### src/rtl/memoria_dados_pkg.sv
// Shared definitions for the data memory: controller state encoding and default widths.
// The control unit and the datapath import the same widths from here.
package memoria_dados_pkg;

  localparam int DATA_W_DEF = 16;
  localparam int ADDR_W_DEF = 4;

  typedef enum logic {
    OCIOSO  = 1'b0,
    LIMPEZA = 1'b1
  } estado_t;

endpackage

### src/rtl/memoria_dados_contador_limpeza.sv
// Sweep address counter for the clear operation.
// It supports clear and enable inputs and flags the last word.
module contador_limpeza #(
  parameter int ADDR_W = 4
) (
  input  logic              clk,
  input  logic              rst,
  input  logic              clr,
  input  logic              en,
  output logic [ADDR_W-1:0] contagem,
  output logic              fim
);

  logic [ADDR_W-1:0] contagem_q, contagem_d;

  always_comb begin
    // NOTE: every signal assigned here gets a default first, so no latch is inferred.
    contagem_d = contagem_q;
    if (clr)     contagem_d = '0;
    else if (en) contagem_d = contagem_q + 1'b1;  // wraps to 0 after the last word
  end

  // NOTE: state registers use non-blocking assignments so all flops update together.
  always_ff @(posedge clk or posedge rst) begin
    if (rst) contagem_q <= '0;
    else     contagem_q <= contagem_d;
  end

  assign contagem = contagem_q;
  assign fim      = (contagem_q == {ADDR_W{1'b1}});

endmodule

### src/rtl/memoria_dados.sv
// Data-memory responder: single-cycle read/write plus a multi-cycle clear sweep.
// Ocupado is high during the sweep, and requests made then are ignored.
module memoria_dados
  import memoria_dados_pkg::*;
#(
  parameter int DATA_W = DATA_W_DEF,
  parameter int ADDR_W = ADDR_W_DEF
) (
  input  logic              clk,
  input  logic              rst,
  input  logic              MemEn,
  input  logic              MemOp,
  input  logic              Clear,
  input  logic [ADDR_W-1:0] Endereco,
  input  logic [DATA_W-1:0] DadoEscrita,
  output logic [DATA_W-1:0] DadoLeitura,
  output logic              Pronto,
  output logic              Ocupado
);

  localparam int DEPTH = 1 << ADDR_W;

  estado_t           estado_q, estado_d;
  logic [DATA_W-1:0] dado_leitura_q, dado_leitura_d;
  logic              pronto_q, pronto_d;

  logic [DATA_W-1:0] mem [DEPTH];

  logic              aceita, inicia_limpeza, escrita, leitura, varrendo;
  logic [ADDR_W-1:0] contador;
  logic              contador_fim;
  logic              mem_we;
  logic [ADDR_W-1:0] mem_addr;
  logic [DATA_W-1:0] mem_wdata;

  always_comb begin
    aceita         = (estado_q == OCIOSO) && MemEn;
    inicia_limpeza = aceita && Clear;
    escrita        = aceita && !Clear && MemOp;
    leitura        = aceita && !Clear && !MemOp;
    varrendo       = (estado_q == LIMPEZA);

    estado_d       = estado_q;
    dado_leitura_d = dado_leitura_q;
    pronto_d       = 1'b0;
    unique case (estado_q)
      OCIOSO: begin
        if (inicia_limpeza) estado_d = LIMPEZA;
        if (leitura) dado_leitura_d = mem[Endereco];
        pronto_d = escrita || leitura;
      end
      LIMPEZA: begin
        if (contador_fim) begin
          estado_d = OCIOSO;
          pronto_d = 1'b1;
        end
      end
      default: estado_d = OCIOSO;
    endcase

    // The sweep and CPU writes share one write port; the sweep owns it while busy.
    mem_we    = !rst && (escrita || varrendo);
    mem_addr  = varrendo ? contador : Endereco;
    mem_wdata = varrendo ? '0 : DadoEscrita;
  end

  always_ff @(posedge clk or posedge rst) begin
    if (rst) begin
      estado_q       <= OCIOSO;
      dado_leitura_q <= '0;
      pronto_q       <= 1'b0;
    end else begin
      estado_q       <= estado_d;
      dado_leitura_q <= dado_leitura_d;
      pronto_q       <= pronto_d;
    end
  end

  // NOTE: the storage array has no reset; an aborted sweep must leave the words it has not reached untouched.
  always_ff @(posedge clk) begin
    if (mem_we) mem[mem_addr] <= mem_wdata;
  end

  contador_limpeza #(.ADDR_W(ADDR_W)) u_contador (
    .clk      (clk),
    .rst      (rst),
    .clr      (inicia_limpeza),
    .en       (varrendo),
    .contagem (contador),
    .fim      (contador_fim)
  );

  assign DadoLeitura = dado_leitura_q;
  assign Pronto      = pronto_q;
  assign Ocupado     = (estado_q == LIMPEZA);

endmodule
### config.mk
export PLATFORM = asap7
export DESIGN_NAME = memoria_dados
export DESIGN_NICKNAME = d
export VERILOG_FILES = /design/src/rtl/memoria_dados_pkg.sv /design/src/rtl/memoria_dados_contador_limpeza.sv /design/src/rtl/memoria_dados.sv
export SDC_FILE = /design/constraint.sdc
export NUM_CORES = 1
export LEC_CHECK = 0
export ABC_AREA = 1
export BUFFER_PORTS_ARGS = -buffer_cell BUFx2_ASAP7_75t_R
export CAP_MARGIN = 20
export CORE_MARGIN = 1.2
export CORE_UTILIZATION = 47
export CORNER = TC
export DETAILED_ROUTE_END_ITERATION = 12
export PLACE_DENSITY = 0.73
export SETUP_SLACK_MARGIN = 5.0
export SYNTH_ARGS = -nofsm -noshare
export SYNTH_HDL_FRONTEND = slang
export SYNTH_SLANG_ARGS = --single-unit
### constraint.sdc
# times in ps, capacitances in fF
create_clock -name clk -period 340 [get_ports clk]
set_clock_uncertainty 5 [all_clocks]
set_input_delay 34 -clock clk [delete_from_list [all_inputs] [get_ports clk]]
set_output_delay 34 -clock clk [all_outputs]
set_load 5 [all_outputs]
Yosys cells after proc, flatten, opt, wreduce, memory -nomap -nowiden
Memory sizes are Yosys's and may differ from the RTL's. A register that Yosys moved wholly into a read port is not among the register bits. Index checks and enable logic that the tools add are counted.

Memories: 1. Input bits: 25. RAM bits: 256. Flip-flop bits (word level): 6.

Memory list: mem (words 16, bits a word 16, read ports 1, clocked after Yosys merged registers in 1, write ports 1, line memoria_dados.sv:27) `logic [DATA_W-1:0] mem [DEPTH];`.

Reductions and logical operators: 13. Equal/unequal tests: 1. Bitwise operators: 1. Add/sub/neg operators: 1. Muxes and demuxes: 11.

Operator list (number): $mux 16 (1); $mux 4 (3); $logic_and 1x1->1 (6); $mux 1 (5); $add 4x1->4 const B (1); $eq 4x4->1 const B (1); $pmux 1 s2 (2); $logic_not 1->1 (3); $logic_or 1x1->1 (2); $reduce_and 2->1 (1); $reduce_bool 2->1 (1); $not 1->1 (1).

Longest topological paths before layout
Gate-level depths: netlist of run 1.

Depth after elaboration: 8. Gate-level depth with buffers: 10. Gate-level depth less buffers: 7.

By module
From an unflattened synthesis of run 1, not the netlist that was laid out.

Cells, all modules: 2061. Area, all modules: 298.161 µm².

Modules (own cells, without submodules): memoria_dados (area an instance 294.574 µm², sequential area each 81.473 µm², cells each 2035, instances 1); contador_limpeza (area an instance 3.587 µm², sequential area each 1.516 µm², cells each 26, instances 1).

Worst setup path after synthesis of run 1
OpenSTA, ideal clock, no wires.

Path type: flip-flop to flip-flop. From: reg estado_q (netlist: Ocupado). To: mem mem[12][10] in the netlist's numbering. Path buffers: 3. Period minus slack after synthesis: 323.2 ps. Stages on the path, launching flop included: 10. Arrival time: 297.4 ps. Data required time: 314.2 ps. Path slack: 16.8 ps. Path through: DFFASRHQNx1 BUFx12f INVx2 AO31x2 NAND2x1 INVx1 BUFx2 BUFx2 NAND3x1 NAND2x1.

Longest elaborated chain between the ends: 8.

Ends and longest elaborated chain: start, declared (line memoria_dados.sv:23) `estado_t estado_q, estado_d;`; start signal, assigned (line memoria_dados.sv:73) `estado_q <= estado_d;`; $not 1->1 (no source line); $logic_and 1x1->1 (line memoria_dados.sv:37) `aceita = (estado_q == OCIOSO) && MemEn;`; $logic_and 1x1->1 (2 in a row) (line memoria_dados.sv:39) `escrita = aceita && !Clear && MemOp;`; $logic_or 1x1->1 (line memoria_dados.sv:62) `mem_we = !rst && (escrita || varrendo);`; $logic_and 1x1->1 (line memoria_dados.sv:62); $mux 1 (line memoria_dados.sv:81) `if (mem_we) mem[mem_addr] <= mem_wdata;`; $mux 1 (not written as such) (line memoria_dados.sv:81); end, declared (line memoria_dados.sv:27).

Several ways; a longest one is shown, not always the timed one.

Worst setup path in the final report of run 1
From: reg estado_q (netlist: Ocupado). To: mem mem[11][4] in the netlist's numbering.

Same word-level chain as after synthesis.

==> results of run 1 <==
## per-layer routing
metal	track usage, %	vias to the layer above
M5	0.9776	0
M2	24.09	9408
M4	1.367	69
M3	19.97	813
M7	0	-
M6	0	0
M1	-	6541
## cell type report
| type | count | area (µm²) | area share [%] |
|---|---|---|---|
| Multi-Input combinational cell | 1311 | 148.1 | 53.79 |
| Sequential cell | 278 | 82.99 | 30.14 |
| Timing Repair Buffer | 164 | 18.88 | 6.857 |
| Inverter | 269 | 12.22 | 4.437 |
| Clock buffer | 26 | 6.823 | 2.478 |
| Tap cell | 172 | 5.016 | 1.821 |
| Tie cell | 22 | 0.9623 | 0.3495 |
| Clock inverter | 4 | 0.3645 | 0.1324 |
## synth_stat cells (all sizes together)
library cell	count	share of area (%)
AOI21	388	18
INV	269	4.7
DFFHQN	256	29
NAND2	215	7.6
NOR2	211	7.3
NOR3	192	12
BUF	183	6.0
AO21	98	3.3
NAND3	64	4.0
OAI21	53	2.4
AND2	51	1.7
OA21	32	1.3
DFFASRHQN	22	3.2
AND3	2	0.068
OA211	2	0.090
AO31	1	0.090
AOI221	1	0.079
OR3	1	0.034
TIEHI	1	0.017
## flip-flops by register name, indices dropped and copies added (netlist names)
| signal | flops |
|---|---|
| mem | 256 |
| DadoLeitura | 16 |
| u_contador.contagem | 4 |
| Ocupado | 1 |
| Pronto | 1 |
## logic make-up (layout without fill, tap and decap cells)
kind of cell           Yosys count  count (layout)
flip-flops                     278             278
other                            1              22
buffers and inverters          452             463
AND/OR/NAND/NOR                736             736
AO/OA/AOI/OAI                  575             575
## worst max-delay path by stage
stage	end	slack [ps]	cells past startpoint
3_3_place_gp	mem[14][8]$_DFFE_PP_	17	9
3_5_place_dp	mem[14][8]$_DFFE_PP_	12	9
2_1_floorplan	mem[12][10]$_DFFE_PP_	17	9
6_report	mem[11][4]$_DFFE_PP_	8	8
4_1_cts	mem[11][5]$_DFFE_PP_	12	8
5_1_grt	mem[4][14]$_DFFE_PP_	2	8
## metrics by stage
step           cell area (µm²)  cells  utilization, %
2_1_floorplan            259.5   2063               -
3_3_place_gp             266.6   2200           49.11
3_5_place_dp             266.6   2200           49.11
4_1_cts                  274.4   2238           50.54
5_1_grt                  275.4   2246           50.72
6_report                 275.4   2246           50.72
## timing repair
action                                  4_1_cts  5_1_grt
resized for setup                             0        5
endpoints found under the hold margin        27        0
endpoints found under the setup margin        0       23
setup buffers                                 0        7
hold buffers                                  8        0
## power by group
| part | total (mW) | switching, mW | internal [mW] |
|---|---|---|---|
| Combinational | 2.66 | 1.75 | 0.903 |
| Sequential | 2.15 | 0.281 | 1.87 |
| Clock | 0.787 | 0.362 | 0.426 |
| Total | 5.60 | 2.40 | 3.20 |
## critical path, delay by kind of cell (launching register included)
kind	cells	cell delay (ps)
AND/OR/NAND/NOR	4	117
buffers and inverters	2	59
flip-flops	1	74
AO/OA/AOI/OAI	2	51
==> run_summary.xml, run 1 <==
<?xml version="1.0" encoding="UTF-8"?>
<metrics>
  <group name="outcome">
    <metric name="status" unit="">finished clean</metric>
  </group>
  <group name="routing">
    <metric name="m2_layer_wirelength_in_the_final_routing" unit="µm">2173</metric>
    <metric name="drt_wl_total" unit="µm">5396</metric>
    <metric name="first_iter_violations" unit="">223</metric>
    <metric name="via_per_inst" unit="">7.494</metric>
    <metric name="wl_m4" unit="µm">445</metric>
    <metric name="detailroute.via_count" unit="">16830</metric>
    <metric name="detail_route.drc_violations" unit="">0</metric>
    <metric name="wl_per_cell" unit="µm">2.402</metric>
    <metric name="drt.antenna.violating_nets" unit="">0</metric>
    <metric name="drt_first_pass_iters" unit="">4</metric>
    <metric name="m3WireLength" unit="µm">2698</metric>
    <metric name="top_layer" unit="">M5</metric>
  </group>
  <group name="setup_path">
    <metric name="endpoint_kind" unit="">register</metric>
    <metric name="crit_path_start_kind" unit="">register</metric>
    <metric name="path_common_cell" unit="">NAND2x1_ASAP7_75t_R</metric>
    <metric name="worst_r2r_startpoint" unit="">Ocupado$_DFF_PP0_</metric>
    <metric name="crit_path_start" unit="">Ocupado$_DFF_PP0_</metric>
    <metric name="critical_path.cell_chain" unit="">BUFx6f, NAND2x1, OAI21x1, NAND2x1, INVx2, AND2x2, AOI21x1, NOR2x1</metric>
    <metric name="slowest_stage_delay_on_critical_path" unit="ps">74</metric>
    <metric name="cp.required" unit="ps">413</metric>
    <metric name="worst_path_max_delay_cell" unit="">DFFASRHQNx1_ASAP7_75t_R</metric>
    <metric name="critical_path.reg2reg.endpoint" unit="">mem[11][4]$_DFFE_PP_</metric>
    <metric name="reg2reg_setup_slack" unit="ps">8</metric>
    <metric name="r2r_cells" unit="">8</metric>
    <metric name="worst_ep_arrival_time" unit="ps">405</metric>
    <metric name="timing.critical_path.fanout_max" unit="">16</metric>
    <metric name="worst-setup-path-type" unit="">reg2reg</metric>
  </group>
  <group name="sta">
    <metric name="finalWorstSetupSlack" unit="ps">7.748</metric>
    <metric name="max_slew.worst_pin.slew" unit="ps">151.9</metric>
    <metric name="timing.final.crit_share" unit="%">97.72</metric>
    <metric name="finalMaxSlewViolations" unit="">0</metric>
    <metric name="total_setup_violations_reported_at_the_end_of_the_flow" unit="">0</metric>
    <metric name="final.min_clock_period" unit="ps">332.3</metric>
    <metric name="rsz_0062_raised_after_global_routing" unit="">yes</metric>
    <metric name="whs" unit="ps">4.684</metric>
    <metric name="timing.final.hold_violations" unit="">0</metric>
    <metric name="maxClockFrequency" unit="GHz">3.010</metric>
    <metric name="tns" unit="ps">0</metric>
    <metric name="relSlewSlack" unit="%">52.55</metric>
  </group>
  <group name="cells_and_area">
    <metric name="final_common_cell" unit="">AOI21x1_ASAP7_75t_R</metric>
    <metric name="insertedDiodeCount" unit="">0</metric>
    <metric name="layout.cells.most_common_list" unit="">AOI21x1_ASAP7_75t_R (388), DFFHQNx1_ASAP7_75t_R (256), INVx1_ASAP7_75t_R (254)</metric>
    <metric name="nFillCells" unit="">2602</metric>
    <metric name="drive_gt1_share" unit="%">15.14</metric>
    <metric name="area_growth" unit="%">6.478</metric>
    <metric name="nets" unit="">2088</metric>
  </group>
  <group name="global_route">
    <metric name="wire_length_of_the_first_global_routing_pass" unit="µm">8329</metric>
    <metric name="grt_util_all_layers" unit="%">9.600</metric>
    <metric name="maximum_number_of_pins_on_one_net_before_global_route_repair" unit="">53</metric>
    <metric name="gr-total-overflow" unit="">0</metric>
    <metric name="grt_pass1_vias" unit="">15330</metric>
  </group>
  <group name="clocking">
    <metric name="cts_inserted_buffers" unit="">17</metric>
    <metric name="cts.root.buffer_cell" unit="">BUFx8_ASAP7_75t_R</metric>
    <metric name="ctsHtreeMaxLevel" unit="">1</metric>
    <metric name="cts.sinks" unit="">278</metric>
    <metric name="cts_tree" unit="">done</metric>
    <metric name="clk-insertion-delay-late" unit="ps">89</metric>
    <metric name="clkTransAtPathRegs" unit="ps">19</metric>
    <metric name="max-clock-path-buffers" unit="">3</metric>
  </group>
  <group name="logic_synthesis">
    <metric name="synth-adder-area-share" unit="%">0</metric>
    <metric name="synth-seq-area-share" unit="%">32.09</metric>
    <metric name="synth_xor_xnor_area_share" unit="%">0</metric>
    <metric name="dominant_combinational_cell_family_by_area_after_synthesis" unit="">simple AND/OR/NAND/NOR gates</metric>
    <metric name="synth_simple_gate_area_share" unit="%">32.52</metric>
    <metric name="syn-cell-area" unit="µm²">258.6</metric>
    <metric name="syn_inst" unit="">2042</metric>
    <metric name="number_of_distinct_library_cell_variants_in_the_gate_level_netlist_after_synthesis" unit="">30</metric>
    <metric name="synth_compound_gate_area_share" unit="%">24.73</metric>
    <metric name="synth.ff_latch_count" unit="">278</metric>
    <metric name="syn-mean-instance-area" unit="µm²">0.1266</metric>
    <metric name="synthesis.yosys.warnings" unit="">1</metric>
  </group>
  <group name="placement">
    <metric name="buffer_ports.inserted" unit="">42</metric>
    <metric name="detailedPlacementHpwl" unit="µm">3702</metric>
    <metric name="placement.setup.worst_slack" unit="ps">11.69</metric>
    <metric name="gpl.final_weighted_congestion" unit="">0.5664</metric>
  </group>
  <group name="floorplanning">
    <metric name="die_w" unit="µm">25.86</metric>
    <metric name="floorplan.die_area" unit="µm²">668.5</metric>
    <metric name="start_util" unit="%">47.63</metric>
    <metric name="die_h" unit="µm">25.86</metric>
    <metric name="row_count" unit="">86</metric>
    <metric name="top_level_ports" unit="">43</metric>
    <metric name="placeableCoreArea" unit="µm²">542.9</metric>
  </group>
  <group name="power">
    <metric name="pwr_per_cell_area" unit="nW/µm²">20330</metric>
    <metric name="worst_ir_drop_vdd" unit="V">0.007790</metric>
    <metric name="p_leak" unit="nW">201.9</metric>
    <metric name="power" unit="mW">5.598</metric>
  </group>
  <group name="min_path">
    <metric name="holdCritStartpoint" unit="">DadoEscrita[4]</metric>
    <metric name="hold-path-endpoint" unit="">mem[7][4]$_DFFE_PP_</metric>
    <metric name="hold_path_class" unit="">in2reg</metric>
    <metric name="hold_path_depth" unit="">4</metric>
  </group>
  <group name="run">
    <metric name="cap_violations" unit="">0</metric>
  </group>
</metrics>
Power figures use the tool's default switching activity.
==> inputs of run 2 (changes only) <==
--- a/config.mk
+++ b/config.mk
@@ -12,7 +12,7 @@
 export CORE_UTILIZATION = 47
 export CORNER = TC
 export DETAILED_ROUTE_END_ITERATION = 12
-export PLACE_DENSITY = 0.73
+export PLACE_DENSITY = 0.75
 export SETUP_SLACK_MARGIN = 5.0
 export SYNTH_ARGS = -nofsm -noshare
 export SYNTH_HDL_FRONTEND = slang
==> constraint.sdc (replaced) <==
# times in ps, capacitances in fF
create_clock -name clk -period 290 [get_ports clk]
set_clock_uncertainty 5 [all_clocks]
set_input_delay 29 -clock clk [delete_from_list [all_inputs] [get_ports clk]]
set_output_delay 29 -clock clk [all_outputs]
set_load 5 [all_outputs]
==> run_summary.xml, run 2 (synthesis results as in run 1) <==
<?xml version="1.0" encoding="UTF-8"?>
<metrics>
  <group name="power">
    <metric name="power" unit="mW">6.902</metric>
    <metric name="pwr-share-clk" unit="%">12.5</metric>
    <metric name="p_leak" unit="nW">230.8</metric>
    <metric name="cell_internal_pwr" unit="mW">3.978</metric>
    <metric name="share_of_total_power_in_sequential_cells" unit="%">36.6</metric>
    <metric name="p_sw" unit="mW">2.923</metric>
    <metric name="p_sw_share" unit="%">42.35</metric>
    <metric name="pwr_per_cell_area" unit="nW/µm²">23820</metric>
    <metric name="share_comb_of_total_power" unit="%">50.9</metric>
    <metric name="worst_ir_drop_vdd" unit="V">0.008388</metric>
  </group>
  <group name="cells_and_area">
    <metric name="layout.cells.most_common_list" unit="">AOI21x1_ASAP7_75t_R (388), DFFHQNx1_ASAP7_75t_R (256), INVx1_ASAP7_75t_R (253)</metric>
    <metric name="nets" unit="">2179</metric>
    <metric name="area_growth" unit="%">12.04</metric>
    <metric name="nFillCells" unit="">2454</metric>
    <metric name="final_util" unit="%">53.36</metric>
    <metric name="max_ffs_per_register" unit="">256</metric>
    <metric name="insertedDiodeCount" unit="">0</metric>
    <metric name="final_common_cell" unit="">AOI21x1_ASAP7_75t_R</metric>
    <metric name="drive_gt1_share" unit="%">19.59</metric>
    <metric name="largest_register" unit="">mem</metric>
  </group>
  <group name="placement">
    <metric name="buffer_ports.inserted" unit="">42</metric>
    <metric name="detailedPlacementHpwl" unit="µm">3865</metric>
    <metric name="placement.setup.worst_slack" unit="ps">-23.51</metric>
    <metric name="gpl.final_weighted_congestion" unit="">0.5736</metric>
  </group>
  <group name="routing">
    <metric name="drt_first_pass_iters" unit="">5</metric>
    <metric name="drt.antenna.violating_nets" unit="">0</metric>
    <metric name="wl_per_cell" unit="µm">2.457</metric>
    <metric name="detail_route.drc_violations" unit="">0</metric>
    <metric name="wl_m4" unit="µm">625</metric>
    <metric name="detailroute.via_count" unit="">17410</metric>
    <metric name="m3WireLength" unit="µm">2896</metric>
    <metric name="first_iter_violations" unit="">283</metric>
    <metric name="drt_wl_total" unit="µm">5740</metric>
    <metric name="m2_layer_wirelength_in_the_final_routing" unit="µm">2115</metric>
    <metric name="via_per_inst" unit="">7.451</metric>
  </group>
  <group name="global_route">
    <metric name="wire_length_of_the_first_global_routing_pass" unit="µm">8681</metric>
    <metric name="grt_pass1_vias" unit="">15710</metric>
    <metric name="gr-total-overflow" unit="">0</metric>
    <metric name="maximum_number_of_pins_on_one_net_before_global_route_repair" unit="">87</metric>
    <metric name="grt_util_all_layers" unit="%">10.13</metric>
  </group>
  <group name="floorplanning">
    <metric name="floorplan.die_area" unit="µm²">668.5</metric>
    <metric name="placeableCoreArea" unit="µm²">542.9</metric>
    <metric name="row_count" unit="">86</metric>
    <metric name="die_h" unit="µm">25.86</metric>
    <metric name="top_level_ports" unit="">43</metric>
    <metric name="die_w" unit="µm">25.86</metric>
    <metric name="start_util" unit="%">47.63</metric>
  </group>
  <group name="setup_path">
    <metric name="r2r_cells" unit="">8</metric>
    <metric name="timing.critical_path.fanout_max" unit="">20</metric>
    <metric name="worst-setup-path-type" unit="">reg2reg</metric>
    <metric name="endpoint_kind" unit="">register</metric>
    <metric name="worst_ep_arrival_time" unit="ps">384</metric>
    <metric name="cp.required" unit="ps">353</metric>
    <metric name="crit_path_start_kind" unit="">register</metric>
  </group>
  <group name="sta">
    <metric name="timing.final.crit_share" unit="%">110.7</metric>
    <metric name="rsz_0062_raised_after_global_routing" unit="">yes</metric>
    <metric name="relSlewSlack" unit="%">50.70</metric>
    <metric name="final.min_clock_period" unit="ps">321.1</metric>
    <metric name="tns" unit="ps">-4711</metric>
    <metric name="total_setup_violations_reported_at_the_end_of_the_flow" unit="">257</metric>
    <metric name="maxClockFrequency" unit="GHz">3.114</metric>
    <metric name="timing.final.hold_violations" unit="">0</metric>
    <metric name="finalWorstSetupSlack" unit="ps">-31.14</metric>
    <metric name="finalMaxSlewViolations" unit="">0</metric>
    <metric name="max_slew.worst_pin.slew" unit="ps">157.8</metric>
  </group>
  <group name="clocking">
    <metric name="clkTransAtPathRegs" unit="ps">16</metric>
    <metric name="cts_tree" unit="">done</metric>
    <metric name="cts.sinks" unit="">278</metric>
    <metric name="cts.root.buffer_cell" unit="">BUFx8_ASAP7_75t_R</metric>
    <metric name="ctsHtreeMaxLevel" unit="">1</metric>
    <metric name="max-clock-path-buffers" unit="">3</metric>
    <metric name="clk-insertion-delay-late" unit="ps">88</metric>
    <metric name="cts_inserted_buffers" unit="">17</metric>
  </group>
  <group name="outcome">
    <metric name="failing_checks" unit="">negative setup slack</metric>
    <metric name="status" unit="">finished with violations</metric>
  </group>
  <group name="min_path">
    <metric name="hold_path_class" unit="">in2reg</metric>
    <metric name="hold_path_depth" unit="">4</metric>
  </group>
  <group name="run">
    <metric name="cap_violations" unit="">0</metric>
  </group>
</metrics>
-- run 2: cell types whose count changed in the layout (fill, tap and decap cells not counted), sizes merged --
cell / before / now
BUF: 190 / 281
INV: 273 / 272
-- run 2: final timing paths --
path / from / endpoint / slack (ps)
min in group asynchronous: rst / Pronto$_DFF_PP0_ / 14
max in group asynchronous: rst / DadoLeitura[14]$_DFFE_PP0P_ / 224
max: Ocupado$_DFF_PP0_ / mem[12][14]$_DFFE_PP_ / -31
min: DadoEscrita[10] / mem[13][10]$_DFFE_PP_ / 5
min reg2reg: mem[0][10]$_DFFE_PP_ / mem[0][10]$_DFFE_PP_ / 56
max reg2reg: Ocupado$_DFF_PP0_ / mem[12][14]$_DFFE_PP_ / -31
-- run 2: critical path, cell delays in order (launching register included) --
cell	delay, ps
DFFASRHQNx1_ASAP7_75t_R	72
BUFx6f_ASAP7_75t_R	32
NAND2x2_ASAP7_75t_R	13
OAI21x1_ASAP7_75t_R	24
NAND2x2_ASAP7_75t_R	32
NOR2x1_ASAP7_75t_R	27
BUFx10_ASAP7_75t_R	34
AO21x1_ASAP7_75t_R	34
NAND2x1_ASAP7_75t_R	11
-- run 2: per-layer routing --
metal / vias up / global-route usage, % / share of wire (%)
M1: 6711 / - / -
M3: 974 / 21.34 / 50
M7: - / 0 / 0
M6: 0 / 0 / 0
M4: 69 / 1.401 / 11
M2: 9652 / 25.01 / 37
M5: 0 / 1.139 / 1.8
-- run 2: through the flow --
stage / instance area (µm²) / hold WS, ps / cells
after detailed placement: 275.3 / 56.51 / 2270
after floorplan: 262.9 / 37.90 / 2063
after CTS: 285.9 / 2.694 / 2316
after global routing: 289.7 / 4.099 / 2336
final: 289.7 / 5.450 / 2336
after global placement: 275.3 / 56.10 / 2270
-- run 2: what timing repair did --
action | CTS | global route
resized for setup | 57 | 30
cloned | 8 | 5
setup endpoints to repair | 263 | 272
setup buffers | 0 | 15
pin swaps | 27 | 24
hold buffers | 9 | 0
hold endpoints to repair | 31 | 0
-- run 2: power by group through the flow --
stage | combinational, mW | clock, mW | sequential (mW)
4_1_cts | 3.41 | 0.858 | 2.53
3_3_place_gp | 3.26 | 0 | 2.56
6_report | 3.51 | 0.860 | 2.53
2_1_floorplan | 2.81 | 0 | 2.53
3_5_place_dp | 3.31 | 0 | 2.57
5_1_grt | 3.67 | 0.888 | 2.56
-- run 2: layout make-up --
| cell class | count | area [µm²] | share of cell area [%] |
|---|---|---|---|
| clock buffer | 28 | 6.401 | 2.209 |
| clock inverter | 1 | 0.07290 | 0.02516 |
| inverter | 269 | 12.44 | 4.292 |
| multi-input combinational | 1311 | 150.0 | 51.76 |
| sequential | 278 | 82.99 | 28.64 |
| tap | 172 | 5.016 | 1.731 |
| tie | 22 | 0.9623 | 0.3321 |
| timing repair buffer | 253 | 31.64 | 10.92 |
| timing repair inverter | 2 | 0.2479 | 0.08555 |
==> inputs of run 3 (changes only) <==
--- a/config.mk
+++ b/config.mk
@@ -8,11 +8,13 @@
 export ABC_AREA = 1
 export BUFFER_PORTS_ARGS = -buffer_cell BUFx2_ASAP7_75t_R
 export CAP_MARGIN = 20
+export CELL_PAD_IN_SITES_DETAIL_PLACEMENT = 1
+export CELL_PAD_IN_SITES_GLOBAL_PLACEMENT = 2
 export CORE_MARGIN = 1.2
-export CORE_UTILIZATION = 47
+export CORE_UTILIZATION = 38
 export CORNER = TC
 export DETAILED_ROUTE_END_ITERATION = 12
-export PLACE_DENSITY = 0.75
+export PLACE_DENSITY = 0.86
 export SETUP_SLACK_MARGIN = 5.0
 export SYNTH_ARGS = -nofsm -noshare
 export SYNTH_HDL_FRONTEND = slang
==> run_summary.xml, run 3 (synthesis results as in run 1) <==
<?xml version="1.0" encoding="UTF-8"?>
<metrics>
  <group name="outcome">
    <metric name="status" unit="">finished with violations</metric>
    <metric name="failing_checks" unit="">negative setup slack</metric>
  </group>
  <group name="cells_and_area">
    <metric name="final_common_cell" unit="">AOI21x1_ASAP7_75t_R</metric>
    <metric name="insertedDiodeCount" unit="">0</metric>
    <metric name="layout.cells.most_common_list" unit="">AOI21x1_ASAP7_75t_R (388), DFFHQNx1_ASAP7_75t_R (256), INVx1_ASAP7_75t_R (252)</metric>
    <metric name="largest_register" unit="">mem</metric>
    <metric name="max_ffs_per_register" unit="">256</metric>
    <metric name="nets" unit="">2232</metric>
    <metric name="area_growth" unit="%">17.37</metric>
    <metric name="postLayoutCellArea" unit="µm²">303.5</metric>
    <metric name="drive_gt1_share" unit="%">21.95</metric>
  </group>
  <group name="clocking">
    <metric name="clkTransAtPathRegs" unit="ps">20</metric>
    <metric name="clk-insertion-delay-late" unit="ps">91</metric>
    <metric name="max-clock-path-buffers" unit="">3</metric>
    <metric name="cts_tree" unit="">done</metric>
    <metric name="cts_inserted_buffers" unit="">18</metric>
    <metric name="cts.root.buffer_cell" unit="">BUFx8_ASAP7_75t_R</metric>
    <metric name="cts.sinks" unit="">278</metric>
    <metric name="ctsHtreeMaxLevel" unit="">1</metric>
  </group>
  <group name="floorplanning">
    <metric name="die_w" unit="µm">28.49</metric>
    <metric name="floorplan.die_area" unit="µm²">811.5</metric>
    <metric name="die_h" unit="µm">28.49</metric>
    <metric name="placeableCoreArea" unit="µm²">674.6</metric>
    <metric name="start_util" unit="%">38.33</metric>
    <metric name="top_level_ports" unit="">43</metric>
    <metric name="row_count" unit="">96</metric>
  </group>
  <group name="placement">
    <metric name="dpl-instance-area" unit="µm²">278.4</metric>
    <metric name="buffer_ports.inserted" unit="">42</metric>
    <metric name="gpl.final_weighted_congestion" unit="">0.5629</metric>
    <metric name="detailedPlacementHpwl" unit="µm">4387</metric>
  </group>
  <group name="power">
    <metric name="power" unit="mW">7.305</metric>
    <metric name="share_of_total_power_in_sequential_cells" unit="%">34.7</metric>
    <metric name="p_sw" unit="mW">3.080</metric>
    <metric name="p_sw_share" unit="%">42.16</metric>
    <metric name="pwr_per_cell_area" unit="nW/µm²">24070</metric>
    <metric name="share_comb_of_total_power" unit="%">51.8</metric>
    <metric name="p_leak" unit="nW">252.7</metric>
    <metric name="cell_internal_pwr" unit="mW">4.225</metric>
    <metric name="pwr-share-clk" unit="%">13.5</metric>
    <metric name="worst_ir_drop_vdd" unit="V">0.006941</metric>
  </group>
  <group name="min_path">
    <metric name="hold_path_depth" unit="">5</metric>
    <metric name="hold_path_class" unit="">in2reg</metric>
  </group>
  <group name="setup_path">
    <metric name="timing.critical_path.fanout_max" unit="">8</metric>
    <metric name="worst_path_max_delay_cell" unit="">DFFASRHQNx1_ASAP7_75t_R</metric>
    <metric name="r2r_cells" unit="">8</metric>
    <metric name="worst-setup-path-type" unit="">reg2reg</metric>
    <metric name="worst_ep_arrival_time" unit="ps">395</metric>
    <metric name="reg2reg_setup_slack" unit="ps">-38</metric>
    <metric name="critical_path.cell_chain" unit="">BUFx4f, NOR2x1, AOI21x1, NOR2x2, NAND2x2, BUFx6f, NOR3x1, NOR2x1</metric>
    <metric name="critical_path.reg2reg.endpoint" unit="">mem[9][3]$_DFFE_PP_</metric>
    <metric name="worst_r2r_startpoint" unit="">Ocupado$_DFF_PP0_</metric>
    <metric name="crit_path_start" unit="">Ocupado$_DFF_PP0_</metric>
    <metric name="setup.worst_path.end" unit="">mem[9][3]$_DFFE_PP_</metric>
    <metric name="path_common_cell" unit="">NOR2x1_ASAP7_75t_R</metric>
    <metric name="crit_path_start_kind" unit="">register</metric>
    <metric name="cp.required" unit="ps">357</metric>
    <metric name="endpoint_kind" unit="">register</metric>
    <metric name="slowest_stage_delay_on_critical_path" unit="ps">76</metric>
  </group>
  <group name="routing">
    <metric name="detailroute.via_count" unit="">18260</metric>
    <metric name="wl_per_cell" unit="µm">2.772</metric>
    <metric name="m2_layer_wirelength_in_the_final_routing" unit="µm">2651</metric>
    <metric name="m3WireLength" unit="µm">3533</metric>
    <metric name="first_iter_violations" unit="">229</metric>
    <metric name="detail_route.drc_violations" unit="">0</metric>
    <metric name="wl_m4" unit="µm">512</metric>
    <metric name="drt_wl_total" unit="µm">6819</metric>
    <metric name="drt.antenna.violating_nets" unit="">0</metric>
    <metric name="drt_first_pass_iters" unit="">4</metric>
    <metric name="via_per_inst" unit="">7.424</metric>
  </group>
  <group name="run">
    <metric name="cap_violations" unit="">0</metric>
  </group>
  <group name="sta">
    <metric name="finalMaxSlewViolations" unit="">0</metric>
    <metric name="timing.final.crit_share" unit="%">113.2</metric>
    <metric name="finalWorstSetupSlack" unit="ps">-38.42</metric>
    <metric name="final.min_clock_period" unit="ps">328.4</metric>
    <metric name="rsz_0062_raised_after_global_routing" unit="">yes</metric>
    <metric name="relSlewSlack" unit="%">36.09</metric>
    <metric name="maxClockFrequency" unit="GHz">3.045</metric>
    <metric name="max_slew.worst_pin.slew" unit="ps">204.5</metric>
    <metric name="timing.final.hold_violations" unit="">0</metric>
    <metric name="whs" unit="ps">6.720</metric>
    <metric name="total_setup_violations_reported_at_the_end_of_the_flow" unit="">271</metric>
  </group>
  <group name="global_route">
    <metric name="grt_util_all_layers" unit="%">9.462</metric>
    <metric name="grt_pass1_vias" unit="">17020</metric>
    <metric name="gr-total-overflow" unit="">0</metric>
    <metric name="maximum_number_of_pins_on_one_net_before_global_route_repair" unit="">52</metric>
    <metric name="wire_length_of_the_first_global_routing_pass" unit="µm">9655</metric>
  </group>
</metrics>
run 3: cell count changes in the layout (fill, tap and decap cells not counted), moves of 6 or more:
cell                 previous run  this run
BUFx16f_ASAP7_75t_R            14        23
BUFx3_ASAP7_75t_R              72        98
BUFx12f_ASAP7_75t_R             9        22
AND2x4_ASAP7_75t_R              0         7
BUFx2_ASAP7_75t_R              54        48
AND2x2_ASAP7_75t_R             51        44
run 3: stage by stage:
stage,TNS [ps],setup WS [ps],instances,utilization (%)
after floorplan,-2914,-21.74,2063,-
after global placement,-2143,-17.99,2341,41.27
after detailed placement,-3154,-21.45,2341,41.27
after CTS,-3541,-22.49,2402,43.10
after global routing,-8967,-43.72,2460,44.99
final,-7429,-38.42,2460,44.99
run 3: worst min path at each step:
stage / from / end / slack (ps)
2_1_floorplan: Clear / Pronto$_DFF_PP0_ / 38
3_3_place_gp: mem[0][0]$_DFFE_PP_ / mem[0][0]$_DFFE_PP_ / 56
3_5_place_dp: mem[0][15]$_DFFE_PP_ / mem[0][15]$_DFFE_PP_ / 57
4_1_cts: DadoEscrita[12] / mem[14][12]$_DFFE_PP_ / 3
5_1_grt: DadoEscrita[12] / mem[14][12]$_DFFE_PP_ / 6
6_report: DadoEscrita[12] / mem[14][12]$_DFFE_PP_ / 7
run 3: power by group through the flow:
stage          Combinational (mW)  Sequential, mW  Clock (mW)
6_report                     3.78            2.53       0.987
5_1_grt                      3.95            2.57        1.02
4_1_cts                      3.49            2.53       0.988
3_5_place_dp                 3.38            2.57           0
3_3_place_gp                 3.31            2.56           0
2_1_floorplan                2.81            2.53           0
run 3: timing repair:
action | 4_1_cts | 5_1_grt
setup buffers | 12 | 39
resized for setup | 39 | 123
setup endpoints to repair | 256 | 273
pin swaps | 12 | 31
hold buffers | 8 | 0
cloned | 9 | 21
hold endpoints to repair | 31 | 0
run 3: final cells by class:
class | instances | area, µm²
Clock buffer | 28 | 7.480
Clock inverter | 4 | 0.3499
Fill cell | 4094 | 371.1
Inverter | 269 | 12.58
Multi-Input combinational cell | 1311 | 150.9
Sequential cell | 278 | 82.99
Tap cell | 241 | 7.028
Tie cell | 22 | 0.9623
Timing Repair Buffer | 302 | 40.62
Timing Repair inverter | 5 | 0.5832
run 3: layer usage:
| metal | GRT usage, % | up-vias | share of wire [%] |
|---|---|---|---|
| M2 | 22.54 | 10560 | 39 |
| M5 | 1.064 | 0 | 1.8 |
| M4 | 1.268 | 70 | 7.5 |
| M6 | 0 | 0 | 0 |
| M7 | 0 | - | 0 |
| M1 | - | 6819 | - |
| M3 | 20.62 | 817 | 52 |
run 3: worst max-delay path, delay by kind of cell (launching register included):
| kind | cells | cell delay [ps] |
|---|---|---|
| AO/OA/AOI/OAI | 1 | 27 |
| buffers and inverters | 2 | 68 |
| flip-flops | 1 | 76 |
| AND/OR/NAND/NOR | 5 | 123 |
